<file path="src/rtl/bcd_seq_pkg.sv">
// Shared types and constants for the sequential binary-to-BCD converter.
package bcd_seq_pkg;

  typedef enum logic [1:0] {
    IDLE,
    SHIFT,
    DONE
  } state_t;

  localparam int BCD_DIGIT_W = 4;
  localparam logic [BCD_DIGIT_W-1:0] ADD3_THRESH = 4'd5;

endpackage

</file>
<file path="src/rtl/bcd_add3.sv">
// Double-dabble digit corrector: adds 3 to a BCD digit of 5 or more.
module bcd_add3
  import bcd_seq_pkg::*;
(
  input  logic [BCD_DIGIT_W-1:0] digit,
  output logic [BCD_DIGIT_W-1:0] corrected
);

  assign corrected = (digit >= ADD3_THRESH) ? digit + BCD_DIGIT_W'(3) : digit;

endmodule

</file>
<file path="src/rtl/bcd_seq_converter.sv">
// Multi-cycle binary-to-BCD converter (double dabble, one bit per clock).
// Optional leading-zero mask output enabled by defining BCD_LZ_BLANK_EN.
module bcd_seq_converter
  import bcd_seq_pkg::*;
#(
  parameter int WIDTH  = 8,
  parameter int DIGITS = 3
) (
  input  logic                            clk,
  input  logic                            rst_n,
  input  logic                            in_valid,
  output logic                            in_ready,
  input  logic [WIDTH-1:0]                binary_in,
  output logic                            out_valid,
  input  logic                            out_ready,
  output logic [BCD_DIGIT_W*DIGITS-1:0]   bcd_out,
  output logic                            busy
`ifdef BCD_LZ_BLANK_EN
  ,
  output logic [DIGITS-1:0]               lz_mask
`endif
);

  localparam int BCD_W = BCD_DIGIT_W * DIGITS;
  localparam int CNT_W = $clog2(WIDTH + 1);

  function automatic longint unsigned pow10(input int n);
    longint unsigned p;
    p = 64'd1;
    for (int i = 0; i < n; i++) p = p * 64'd10;
    return p;
  endfunction

  generate
    if (pow10(DIGITS) <= ((64'd1 << WIDTH) - 64'd1)) begin : g_bad_digits
      $error("bcd_seq_converter: DIGITS too small to hold 2**WIDTH-1");
    end
  endgenerate

  state_t             state;
  state_t             state_next;
  logic [BCD_W-1:0]   acc;
  logic [BCD_W-1:0]   acc_corr;
  logic [BCD_W-1:0]   acc_shift;
  logic [WIDTH-1:0]   sreg;
  logic [WIDTH-1:0]   sreg_shift;
  logic [CNT_W-1:0]   cnt;
  logic               last_bit;

  for (genvar g = 0; g < DIGITS; g++) begin : g_digit
    bcd_add3 u_add3 (
      .digit     (acc[g*BCD_DIGIT_W +: BCD_DIGIT_W]),
      .corrected (acc_corr[g*BCD_DIGIT_W +: BCD_DIGIT_W])
    );
  end

  // Correct first, then shift the combined {accumulator, source} register.
  assign {acc_shift, sreg_shift} = {acc_corr, sreg} << 1;
  assign last_bit = (cnt == CNT_W'(1));

`ifdef BCD_LZ_BLANK_EN
  logic [DIGITS-1:0] lz_next;
  logic              all_zero;

  always_comb begin
    lz_next  = '0;
    all_zero = 1'b1;
    for (int i = DIGITS - 1; i >= 1; i--) begin
      all_zero   = all_zero & (acc_shift[i*BCD_DIGIT_W +: BCD_DIGIT_W] == '0);
      lz_next[i] = all_zero;
    end
  end
`endif

  always_ff @(posedge clk or negedge rst_n) begin
    if (!rst_n) state <= IDLE;
    else        state <= state_next;
  end

  always_comb begin
    state_next = state;
    in_ready   = 1'b0;
    out_valid  = 1'b0;
    busy       = 1'b0;
    case (state)
      IDLE: begin
        in_ready = 1'b1;
        if (in_valid) state_next = SHIFT;
      end
      SHIFT: begin
        busy = 1'b1;
        if (last_bit) state_next = DONE;
      end
      DONE: begin
        busy      = 1'b1;
        out_valid = 1'b1;
        if (out_ready) state_next = IDLE;
      end
      default: state_next = IDLE;
    endcase
  end

  always_ff @(posedge clk or negedge rst_n) begin
    if (!rst_n) begin
      acc     <= '0;
      sreg    <= '0;
      cnt     <= '0;
      bcd_out <= '0;
`ifdef BCD_LZ_BLANK_EN
      lz_mask <= '0;
`endif
    end else begin
      case (state)
        IDLE: begin
          if (in_valid) begin
            sreg <= binary_in;
            acc  <= '0;
            cnt  <= CNT_W'(WIDTH);
          end
        end
        SHIFT: begin
          acc  <= acc_shift;
          sreg <= sreg_shift;
          cnt  <= cnt - CNT_W'(1);
          // bcd_out only moves on the edge that enters DONE.
          if (last_bit) begin
            bcd_out <= acc_shift;
`ifdef BCD_LZ_BLANK_EN
            lz_mask <= lz_next;
`endif
          end
        end
        default: ;
      endcase
    end
  end

endmodule

</file>
<file path="config.mk">
export PLATFORM = ihp-sg13g2
export DESIGN_NAME = bcd_seq_converter
export DESIGN_NICKNAME = d
export VERILOG_FILES = /design/src/rtl/bcd_seq_pkg.sv /design/src/rtl/bcd_add3.sv /design/src/rtl/bcd_seq_converter.sv
export SDC_FILE = /design/constraint.sdc
export NUM_CORES = 1
export LEC_CHECK = 0
export BUFFER_PORTS_ARGS = -buffer_cell sg13g2_buf_2
export CAP_MARGIN = 20
export CELL_PAD_IN_SITES_DETAIL_PLACEMENT = 0
export CELL_PAD_IN_SITES_GLOBAL_PLACEMENT = 1
export CORE_MARGIN = 30
export CORE_UTILIZATION = 41
export CTS_CLUSTER_DIAMETER = 60
export DETAILED_ROUTE_END_ITERATION = 7
export HOLD_SLACK_MARGIN = 0.15
export PLACE_DENSITY = 0.77
export SKIP_LAST_GASP = 1
export SYNTH_ARGS = -nofsm -noshare
export SYNTH_HDL_FRONTEND = slang
export SYNTH_SLANG_ARGS = --single-unit
</file>
<file path="constraint.sdc">
create_clock -name clk -period 1.1 [get_ports clk]
set_clock_uncertainty 0.15 [all_clocks]
set_input_delay 0 -clock clk [delete_from_list [all_inputs] [get_ports clk]]
set_output_delay 0 -clock clk [all_outputs]
set_load 0.02 [all_outputs]
</file>
==> results by group, run 1 <==
Global route
  – Vias in the first global route: 1615
  – Antenna violations before repair: 0
  – Congestion Overflow GR: 0
  – Largest net degree at the start of global routing: 9
  – First-pass GRT wire length: 9420 µm
  – Total track usage: 3.77%

Synth
  – Yosys warns: 1
  – Sequential area share after synthesis: 57.1%
  – Register bit total from synthesis: 38
  – Post-synth design cell area: 0.00326 mm²
  – Synth area leaders: dfrbpq_1 (57%), o21ai_1 (11%), mux2_1 (6.7%), a22oi_1 (4.7%), nand2_1 (4.5%)
  – Synthesized Nets: 198
  – Cell count after synthesis: 186
  – Avg Inst Size Synth: 17.5 µm²
  – Distinct cells, synth: 22
  – Area share of the largest cell type after synthesis: 57.1%
  – Synth area leader: dfrbpq_1

Routing
  – Final WL: 6030 µm
  – WL/cell: 22.9 µm
  – Metal2 WL: 3260 µm
  – Number of remaining DRC errors: 0
  – Via count: 1543
  – DR iter-0 viols: 88
  – DR pass1 iterations: 4
  – DRT antenna net count: 0
  – Routed wl Metal4: 68 µm
  – Vias/cell: 5.87
  – Wire length on Metal3: 2700 µm

Clock tree
  – Clk Latency, worst-skew pair: 220 ps
  – Clk buf depth: 2
  – CTS root buffer: buf_4
  – Clock Sinks: 38
  – Clock slew at reported path FFs: 40 ps
  – CTS tree: done
  – H-tree lvl count: 3
  – CTS Buf Count: 9

Timing
  – Hold_ws: 147 ps
  – Least-Margin Pin Slew: 235 ps
  – Final Setup Violations: 0
  – Slew Viols, Final: 0
  – Max-fanout violation count: 0
  – Tcrit/Tclk final: 97.3%
  – Final Hold Vio Count: 0
  – Relative slew slack: 90.6%
  – Sum of negative setup slack: 0 ps
  – RSZ-0062 raised after global routing: true
  – Worst setup margin: 29.9 ps
  – Max Freq: 0.934 GHz
  – Fin crit period: 1070 ps

Cells and area
  – Share of cells above drive strength 1: 19.0%
  – Area delta synth->final: 28.3%
  – Nets: 275
  – Diode count: 0
  – Commonest non-fill, non-tap cell in the layout: o21ai_1
  – Most frequent cells in the layout: o21ai_1 (40), dfrbpq_1 (36), buf_2 (32), nand2_1 (20)
  – Final Cell Area: 0.00418 mm²

Critical path
  – CP startpoint kind: flop
  – CP Capture Type: flop
  – Critical Path AT: 1030 ps
  – Crit path max fanout: 5
  – Buf/Inv on CP: 2
  – R2r worst-path depth: 5
  – Setup slack, reg-to-reg: 30 ps
  – Worst R2R End: bcd_out[0]$_DFFE_PN0P_
  – Crit Reg-Reg Startpoint: state[0]$_DFFE_PN0P_
  – Crit-path cells: nor2b_2, nand4_1, buf_4, buf_1, mux2_1
  – CP required: 1060 ps
  – Critical path type: reg2reg
  – Max incr delay on CP: 210 ps
  – Slowest CP cell: dfrbpq_2
  – CP delay by family, top: simple AND/OR/NAND/NOR gates

Outcome
  – Outcome: complete, no violations

Placement
  – Area post-placement: 0.00365 mm²
  – Port buffer count: 26
  – Post-DP HPWL: 4310 µm
  – Placement Setup Slack: -7.29 ps
  – Gp weighted congestion: 0.468

Min path
  – HP Start: bcd_out[11]$_DFFE_PN0P_
  – HP Class: reg2reg
  – Min-Delay Endpoint: bcd_out[11]$_DFFE_PN0P_
  – WHS Path Cells: 2

Floorplanning
  – Die area: 0.0222 mm²
  – Core Region: 0.00772 mm²
  – Die H: 149 µm
  – Rows: 23
  – Top Ports: 27
  – Width of the chip: 149 µm
  – Well Taps: 0
  – Initial core utilization: 42.2%

Power
  – Worst VDD drop: 6800 µV
  – PD cells: 1280 mW/mm²
  – Leak: 244 nW

Flow run
  – Max-Cap Viols: 0
-- cell type report --
type                    instances  area (µm²)
clock buffers                   9         131
clock inverters                 2        10.9
fillers                       447        3540
inverters                      13        70.8
multi-input cells             125        1250
flip-flops and latches         38        1870
repair buffers                 76         853
-- Yosys cell counts (all sizes together) --
master,n
o21ai,40
dfrbpq,38
nand2,20
a22oi,14
inv,13
mux2,12
buf,10
nor2,8
nor3,7
a21oi,6
nor2b,4
a21o,3
nand2b,2
nand3,2
xnor2,2
and2,1
and3,1
nand4,1
nor4,1
or2,1
-- sequential cells by signal, summed over array words and instances (netlist names) --
signal and cells:
sreg 8, cnt 4, state 2, acc 12, bcd_out 12
-- report_power, final --
group	switching, mW	internal (mW)
combinational	0.896	0.923
clock	0.293	0.305
sequential	0.293	2.66
-- worst register-to-register path: cells and delay by family (launching register included) --
| kind | cells | stage delay [ps] |
|---|---|---|
| and+or+nand+nor | 2 | 250 |
| buffers and inverters | 2 | 210 |
| DFF | 1 | 210 |
| muxes | 1 | 130 |
-- stage by stage --
stage               std cells  utilization (%)  power, mW
global placement          230             47.3       4.55
CTS                       263             53.6       5.35
detailed placement        230             47.3       4.57
finish                    263             54.1       5.37
floorplan                 186                -       3.98
global route              263             54.1       5.68
-- logic make-up after synthesis --
family | count (synthesis) | share of synthesized area (%)
AO/OA/AOI/OAI | 63 | 18.6
XOR/XNOR | 2 | 0.891
buffers and inverters | 23 | 4.51
flip-flops | 38 | 57.1
multiplexers | 12 | 6.68
AND/OR/NAND/NOR | 48 | 12.1
-- repair_timing --
action | in CTS | in global routing
pin swaps | 1 | 1
setup buffers | 3 | 0
hold endpoints to repair | 65 | 0
gates resized for setup | 2 | 8
hold buffers | 19 | 0
endpoints found under the setup margin | 4 | 20
-- worst max-delay path by stage --
stage	startpoint	to	slack (ps)	cells after the start
global placement	state[0]$_DFFE_PN0P_	bcd_out[7]$_DFFE_PN0P_	30	5
detailed placement	state[0]$_DFFE_PN0P_	bcd_out[7]$_DFFE_PN0P_	-7	5
global route	state[0]$_DFFE_PN0P_	bcd_out[0]$_DFFE_PN0P_	-30	5
finish	state[0]$_DFFE_PN0P_	bcd_out[0]$_DFFE_PN0P_	30	5
floorplan	state[0]$_DFFE_PN0P_	bcd_out[4]$_DFFE_PN0P_	30	4
CTS	state[0]$_DFFE_PN0P_	bcd_out[8]$_DFFE_PN0P_	-3	4
-- routing by layer --
metal	share of wire (%)	up-vias	GRT usage (%)
Metal1	-	836	-
Metal5	0	-	0
Metal2	54	692	9.24
Metal4	1.1	0	0
Metal3	45	15	6.17
Note: power is estimated with default switching activity, not from simulation.
==> run 2, diff against run 1 <==
- ABC_AREA: not set -> 1
- CORE_UTILIZATION: 41 -> 40
- PLACE_DENSITY: 0.77 -> 0.76
==> results by group, run 2 <==
Outcome
  – Outcome: complete, no violations

Floorplanning
  – Die area: 0.0224 mm² (+0.75%)
  – Rows: 23 (unchanged)
  – Die H: 150 µm (+0.37%)
  – Well Taps: 0 (unchanged)
  – Initial core utilization: 41.5% (-0.74 points)
  – Top Ports: 27 (unchanged)
  – Core Region: 0.00776 mm² (+0.54%)
  – Width of the chip: 150 µm (+0.37%)

Cells and area
  – Area delta synth->final: 26.4%
  – Nets: 284 (+3.3%)
  – Diode count: 0 (unchanged)
  – FF/Latch Area: 0.00187 mm² (unchanged)
  – Regs by FF count: acc (12), bcd_out (12), sreg (8)
  – Core Util, Final: 52.4% (-1.7 points)
  – FILL cells: 471 (+5.4%)
  – Most frequent cells in the layout: nand2_1 (54), dfrbpq_1 (36), buf_2 (32), inv_1 (29), buf_1 (23)
  – Multi-input gate area: 0.00114 mm² (-9.0%)
  – Share of cells above drive strength 1: 20.9% (+1.9 points)
  – Commonest non-fill, non-tap cell in the layout: nand2_1

Global route
  – Total track usage: 3.84% (+0.066 points)
  – Congestion Overflow GR: 0 (unchanged)
  – Antenna violations before repair: 0 (unchanged)
  – Vias in the first global route: 1568 (-2.9%)
  – First-pass GRT wire length: 9320 µm (-1.1%)
  – Largest net degree at the start of global routing: 9 (unchanged)

Power
  – Switching share of power: 30.0% (+2.4 points)
  – Internal: 3.96 mW (+1.8%)
  – Switching pwr: 1.69 mW (+14%)
  – Leak: 249 nW (+1.8%)
  – PD cells: 1390 mW/mm² (+8.1%)
  – Gate power share: 35.4% (+1.5 points)
  – Seq pwr share: 52.6% (-2.4 points)
  – Clock Power Share: 11.9% (+0.8 points)
  – Worst VDD drop: 11100 µV (+63%)

Timing
  – Final Setup Violations: 0 (unchanged)
  – Slew Viols, Final: 0 (unchanged)
  – Relative slew slack: 92.4% (+1.7 points)
  – Tcrit/Tclk final: 96.4% (-0.92 points)
  – Max-fanout violation count: 0 (unchanged)
  – Least-Margin Pin Slew: 192 ps (-43.3 ps)
  – Max Freq: 0.943 GHz (+0.95%)
  – Fin crit period: 1060 ps (-10.1 ps)
  – Worst setup margin: 40.0 ps (+10.1 ps)
  – RSZ-0062 raised after global routing: true
  – Final Hold Vio Count: 0 (unchanged)

Critical path
  – Slowest CP cell: dfrbpq_1
  – CP delay by family, top: simple AND/OR/NAND/NOR gates
  – Max incr delay on CP: 180 ps (-30 ps)
  – Crit-path cells: inv_2, nand4_1, nor2_2, buf_8, mux2_1
  – Critical Path AT: 1020 ps (about the same)
  – R2r worst-path depth: 5 (unchanged)
  – Critical path type: reg2reg
  – CP required: 1060 ps (about the same)
  – Crit Reg-Reg Startpoint: cnt[3]$_DFFE_PN0P_
  – CP Capture Type: flop
  – Buf/Inv on CP: 2 (unchanged)
  – Worst R2R End: bcd_out[3]$_DFFE_PN0P_
  – Setup slack, reg-to-reg: 40 ps (about the same)
  – Crit path max fanout: 8 (+3)
  – CP startpoint kind: flop

Routing
  – DR iter-0 viols: 67 (-24%)
  – Vias/cell: 5.29 (-9.9%)
  – Final WL: 6020 µm (-0.28%)
  – DR pass1 iterations: 4 (unchanged)
  – Via count: 1464 (-5.1%)
  – WL/cell: 21.7 µm (-5.3%)
  – DRT antenna net count: 0 (unchanged)
  – Number of remaining DRC errors: 0 (unchanged)

Clock tree
  – CTS root buffer: buf_4
  – H-tree lvl count: 3 (unchanged)
  – Clock Sinks: 38 (unchanged)
  – Clk buf depth: 2 (unchanged)
  – Clk Latency, worst-skew pair: 230 ps (about the same)
  – Clock slew at reported path FFs: 40 ps (about the same)
  – CTS Buf Count: 9 (unchanged)
  – CTS tree: done

Synth
  – Distinct cells, synth: 20 (-9.1%)
  – Most common cell in the netlist: nand2_1
  – Avg Inst Size Synth: 16.1 µm² (-8.1%)
  – Synth area leaders: dfrbpq_1 (58%), nand2_1 (13%), o21ai_1 (5.9%), inv_1 (4.6%), a21oi_1 (3.7%)
  – Area share of the largest cell type after synthesis: 57.8% (+0.70 points)
  – Post-synth top cells: nand2_1 (59), dfrbpq_1 (38), inv_1 (27)
  – Cell count after synthesis: 200 (+7.5%)
  – Sequential area share after synthesis: 57.8% (+0.70 points)
  – Register bit total from synthesis: 38 (unchanged)
  – Top FF cell, synth: dfrbpq_1
  – Post-synth design cell area: 0.00322 mm² (-1.2%)
  – Synth area leader: dfrbpq_1
  – Synthesized Nets: 212 (+7.1%)
  – Yosys warns: 1 (unchanged)

Placement
  – Placement Setup Slack: 20.4 ps (+27.7 ps)
  – Post-DP HPWL: 4480 µm (+3.9%)
  – Gp weighted congestion: 0.509 (+8.7%)
  – Port buffer count: 26 (unchanged)

Min path
  – HP Class: reg2reg
  – HP Start: bcd_out[0]$_DFFE_PN0P_
  – WHS Path Cells: 2 (unchanged)
  – Min-Delay Endpoint: bcd_out[0]$_DFFE_PN0P_

Flow run
  – Max-Cap Viols: 0 (unchanged)
## run 2: cell count changes in the layout (fill, tap and decap cells not counted), sizes merged, moves of 4 or more
cell	previous run	this run
inv	15	33
nor3	7	1
mux2	12	5
nand2	20	59
o21ai	40	21
nand3	2	6
a21oi	6	13
a22oi	14	6
dlygate4sd3	19	13
## run 2: final cells by class
type	count	area share (%)
inverters	31	4.41
flip-flops and latches	38	45.8
repair buffers	67	17.4
clock inverters	2	0.267
clock buffers	14	4.10
multi-input cells	125	28.0
## run 2: power groups by stage
stage	clock (mW)	sequential, mW	combinational (mW)
after floorplan	0	3.06	1.16
after global placement	0	2.99	1.84
after detailed placement	0	3.00	1.85
after CTS	0.706	2.98	1.91
after global routing	0.761	3.02	2.26
final	0.674	2.98	2.00
## run 2: cell families (layout without fill, tap and decap cells)
group                     Yosys count  after routing  synth area share (%)
and+or+nand+nor                    74             74                  17.6
AOI/OAI and AO/OA                  40             40                  11.6
DFF                                38             38                  57.8
buffers and inverters              37            114                  7.38
xor gates and xnor gates            6              6                  2.71
muxes                               5              5                  2.82
## run 2: worst max-delay path by stage
stage	slack (ps)	cells past startpoint	to	start
floorplan	0.1	5	bcd_out[11]$_DFFE_PN0P_	cnt[1]$_DFFE_PN0P_
global placement	40	5	bcd_out[4]$_DFFE_PN0P_	cnt[1]$_DFFE_PN0P_
detailed placement	20	7	bcd_out[2]$_DFFE_PN0P_	cnt[1]$_DFFE_PN0P_
CTS	2	7	bcd_out[2]$_DFFE_PN0P_	cnt[1]$_DFFE_PN0P_
global route	-30	6	cnt[2]$_DFFE_PN0P_	state[0]$_DFFE_PN0P_
finish	40	5	bcd_out[3]$_DFFE_PN0P_	cnt[3]$_DFFE_PN0P_
## run 2: metrics by stage
step           hold WS (ps)  setup TNS, ps  total power, mW  instances  area [µm²]
6_report                145              0             5.65        277        4070
4_1_cts                 152              0             5.60        272        3970
3_3_place_gp          -8.37              0             4.83        243        3580
3_5_place_dp         -0.878              0             4.85        243        3580
5_1_grt                 159           -120             6.05        277        4070
2_1_floorplan         -68.4              0             4.22        200        3220
## run 2: worst register-to-register path, delay by kind of cell, from the launching register on
| family | cells | stage delay [ps] |
|---|---|---|
| simple gates | 2 | 310 |
| mux | 1 | 150 |
| flops | 1 | 180 |
| buf+inv | 2 | 150 |
## run 2: routing by layer
layer   track usage [%]  routed length, µm  up-vias
Metal5                0                  0        -
Metal4                0                 63        0
Metal3             6.48               2760       14
Metal2             9.15               3190      632
Metal1                -                  -      818
## run 2: timing repair
action | CTS | global route
gates resized for setup | 2 | 12
hold endpoints to repair | 65 | 0
hold buffers | 13 | 0
pin swaps | 0 | 4
setup endpoints to repair | 1 | 18
setup buffers | 0 | 5
==> run 3, diff against run 2 <==
- CORE_MARGIN: 30 -> not set
- HOLD_SLACK_MARGIN: 0.15 -> not set
==> results by group, run 3 (synthesis gave the netlist of run 2 again) <==
Outcome
  – Outcome: complete, no violations

Global route
  – Antenna violations before repair: 0 (unchanged)
  – Congestion Overflow GR: 0 (unchanged)
  – Vias in the first global route: 1577 (+0.57%)
  – First-pass GRT wire length: 8880 µm (-4.8%)
  – Total track usage: 5.23% (+1.4 points)
  – Largest net degree at the start of global routing: 9 (unchanged)

Cells and area
  – Final Cell Area: 0.00403 mm² (-0.94%)
  – Area delta synth->final: 25.3%
  – Nets: 279 (-1.8%)
  – Regs by FF count: acc (12), bcd_out (12), sreg (8)
  – FILL cells: 466 (-1.1%)
  – FF/Latch Area: 0.00187 mm² (about the same)
  – Share of cells above drive strength 1: 21.0% (about the same)
  – Commonest non-fill, non-tap cell in the layout: nand2_1
  – Most frequent cells in the layout: nand2_1 (56), dfrbpq_1 (35), buf_2 (31), inv_1 (29), o21ai_1 (21)
  – Multi-input gate area: 0.00113 mm² (-0.64%)
  – Diode count: 0 (unchanged)

Clock tree
  – CTS Buf Count: 9 (unchanged)
  – CTS root buffer: buf_4
  – H-tree lvl count: 3 (unchanged)
  – Clk Latency, worst-skew pair: 230 ps (about the same)
  – CTS tree: done
  – Clk buf depth: 2 (unchanged)
  – Clock Sinks: 38 (unchanged)
  – Clock slew at reported path FFs: 40 ps (about the same)

Min path
  – HP Class: in2reg
  – HP Start: out_ready

Critical path
  – Crit Reg-Reg Startpoint: cnt[2]$_DFFE_PN0P_
  – Crit-path cells: inv_2, nand4_1, nor2_2, buf_4, mux2_1
  – Setup slack, reg-to-reg: 60 ps (+20 ps)
  – Worst R2R End: bcd_out[8]$_DFFE_PN0P_
  – Slowest CP cell: dfrbpq_2
  – CP startpoint kind: flop
  – CP Capture Type: flop
  – Critical Path End: bcd_out[8]$_DFFE_PN0P_
  – Critical path type: reg2reg
  – Max incr delay on CP: 190 ps (about the same)
  – Critical Path AT: 1010 ps (about the same)
  – Critical Path Start: cnt[2]$_DFFE_PN0P_
  – Crit path max fanout: 8 (unchanged)
  – R2r worst-path depth: 5 (unchanged)
  – CP required: 1070 ps (about the same)

Timing
  – Max Freq: 0.962 GHz (+1.9%)
  – Tcrit/Tclk final: 94.5% (-1.8 points)
  – Max-fanout violation count: 0 (unchanged)
  – Hold_ws: 124 ps (-21.5 ps)
  – Fin crit period: 1040 ps (-20.0 ps)
  – Relative slew slack: 90.7% (-1.7 points)
  – Worst setup margin: 60.0 ps (+20.0 ps)
  – RSZ-0062 raised after global routing: true
  – Least-Margin Pin Slew: 233 ps (+41.7 ps)
  – Slew Viols, Final: 0 (unchanged)
  – Final Hold Vio Count: 0 (unchanged)
  – Final Setup Violations: 0 (unchanged)
  – Sum of negative setup slack: 0 ps (unchanged)

Floorplanning
  – Well Taps: 0 (unchanged)
  – Top Ports: 27 (unchanged)
  – Die H: 125 µm (-17%)
  – Width of the chip: 125 µm (-17%)
  – Core Region: 0.00776 mm² (unchanged)
  – Die area: 0.0156 mm² (-31%)
  – Rows: 23 (unchanged)
  – Initial core utilization: 41.5% (unchanged)

Placement
  – Gp weighted congestion: 0.494 (-2.9%)
  – Port buffer count: 26 (unchanged)
  – Post-DP HPWL: 3960 µm (-12%)
  – Placement Setup Slack: 38.6 ps (+18.2 ps)
  – Area post-placement: 0.00361 mm² (+0.91%)

Power
  – Overall Power: 5.61 mW (-0.75%)
  – Seq pwr share: 52.9% (+0.3 points)
  – Worst VDD drop: 10700 µV (-3.3%)
  – Internal: 3.94 mW (-0.46%)
  – Clock Power Share: 12.2% (+0.3 points)
  – Leak: 253 nW (+1.8%)
  – Switching pwr: 1.67 mW (-1.4%)
  – PD cells: 1390 mW/mm² (+0.19%)
  – Gate power share: 34.9% (-0.5 points)
  – Switching share of power: 29.8% (-0.20 points)

Routing
  – Number of remaining DRC errors: 0 (unchanged)
  – DRT antenna net count: 0 (unchanged)
  – Via count: 1441 (-1.6%)
  – DR pass1 iterations: 4 (unchanged)
  – Final WL: 5370 µm (-11%)
  – Vias/cell: 5.30 (+0.24%)
  – DR iter-0 viols: 68 (+1.5%)
  – WL/cell: 19.7 µm (-9.1%)

Flow run
  – Max-Cap Viols: 0 (unchanged)
==> run 3: changes by cell type in the layout (fill, tap and decap cells not counted), sizes merged <==
cell	change
buf	-3
dlygate4sd3	-2
==> run 3: layout make-up <==
cell class,count,area share (%)
clock buffer,14,4.14
sequential,38,46.3
multi-input combinational,125,28.0
clock inverter,2,0.270
inverter,31,4.64
timing repair buffer,62,16.6
==> run 3: critical path, delay by kind of cell, from the launching register on <==
family | cells | cell delay (ps)
and+or+nand+nor | 2 | 250
muxes | 1 | 160
buffers and inverters | 2 | 180
DFF | 1 | 190
==> run 3: how the worst min path moves through the flow <==
stage	slack [ps]	cells past startpoint	endpoint
after floorplan	-70	1	state[1]$_DFFE_PN0P_
after global placement	-9	2	state[1]$_DFFE_PN0P_
after detailed placement	-4	2	state[1]$_DFFE_PN0P_
after CTS	110	3	state[1]$_DFFE_PN0P_
after global routing	110	3	state[1]$_DFFE_PN0P_
final	120	3	state[1]$_DFFE_PN0P_
==> run 3: power by group through the flow <==
stage               Sequential, mW  Combinational (mW)  Clock [mW]
detailed placement            2.99                1.88           0
finish                        2.97                1.96       0.685
floorplan                     3.06                1.16           0
global placement              2.98                1.86           0
global route                  3.02                2.23       0.765
CTS                           2.96                1.91       0.703
==> run 3: what timing repair did <==
item | 4_1_cts | 5_1_grt
hold buffers | 11 | 0
endpoints found under the setup margin | 0 | 16
hold endpoints to repair | 23 | 0
setup buffers | 0 | 1
resized for setup | 0 | 11
==> run 3: per-layer routing <==
| metal | global-route usage [%] | share of wire [%] | routed length (µm) |
|---|---|---|---|
| Metal2 | 12.1 | 51 | 2720 |
| Metal3 | 9.12 | 49 | 2610 |
| Metal4 | 0.0613 | 0.76 | 41 |
| Metal5 | 0 | 0 | 0 |
==> run 3: stage by stage <==
step | util, % | instances
6_report | 51.9 | 272
2_1_floorplan | - | 200
4_1_cts | 51.1 | 271
3_5_place_dp | 46.5 | 244
3_3_place_gp | 46.5 | 244
5_1_grt | 51.9 | 272
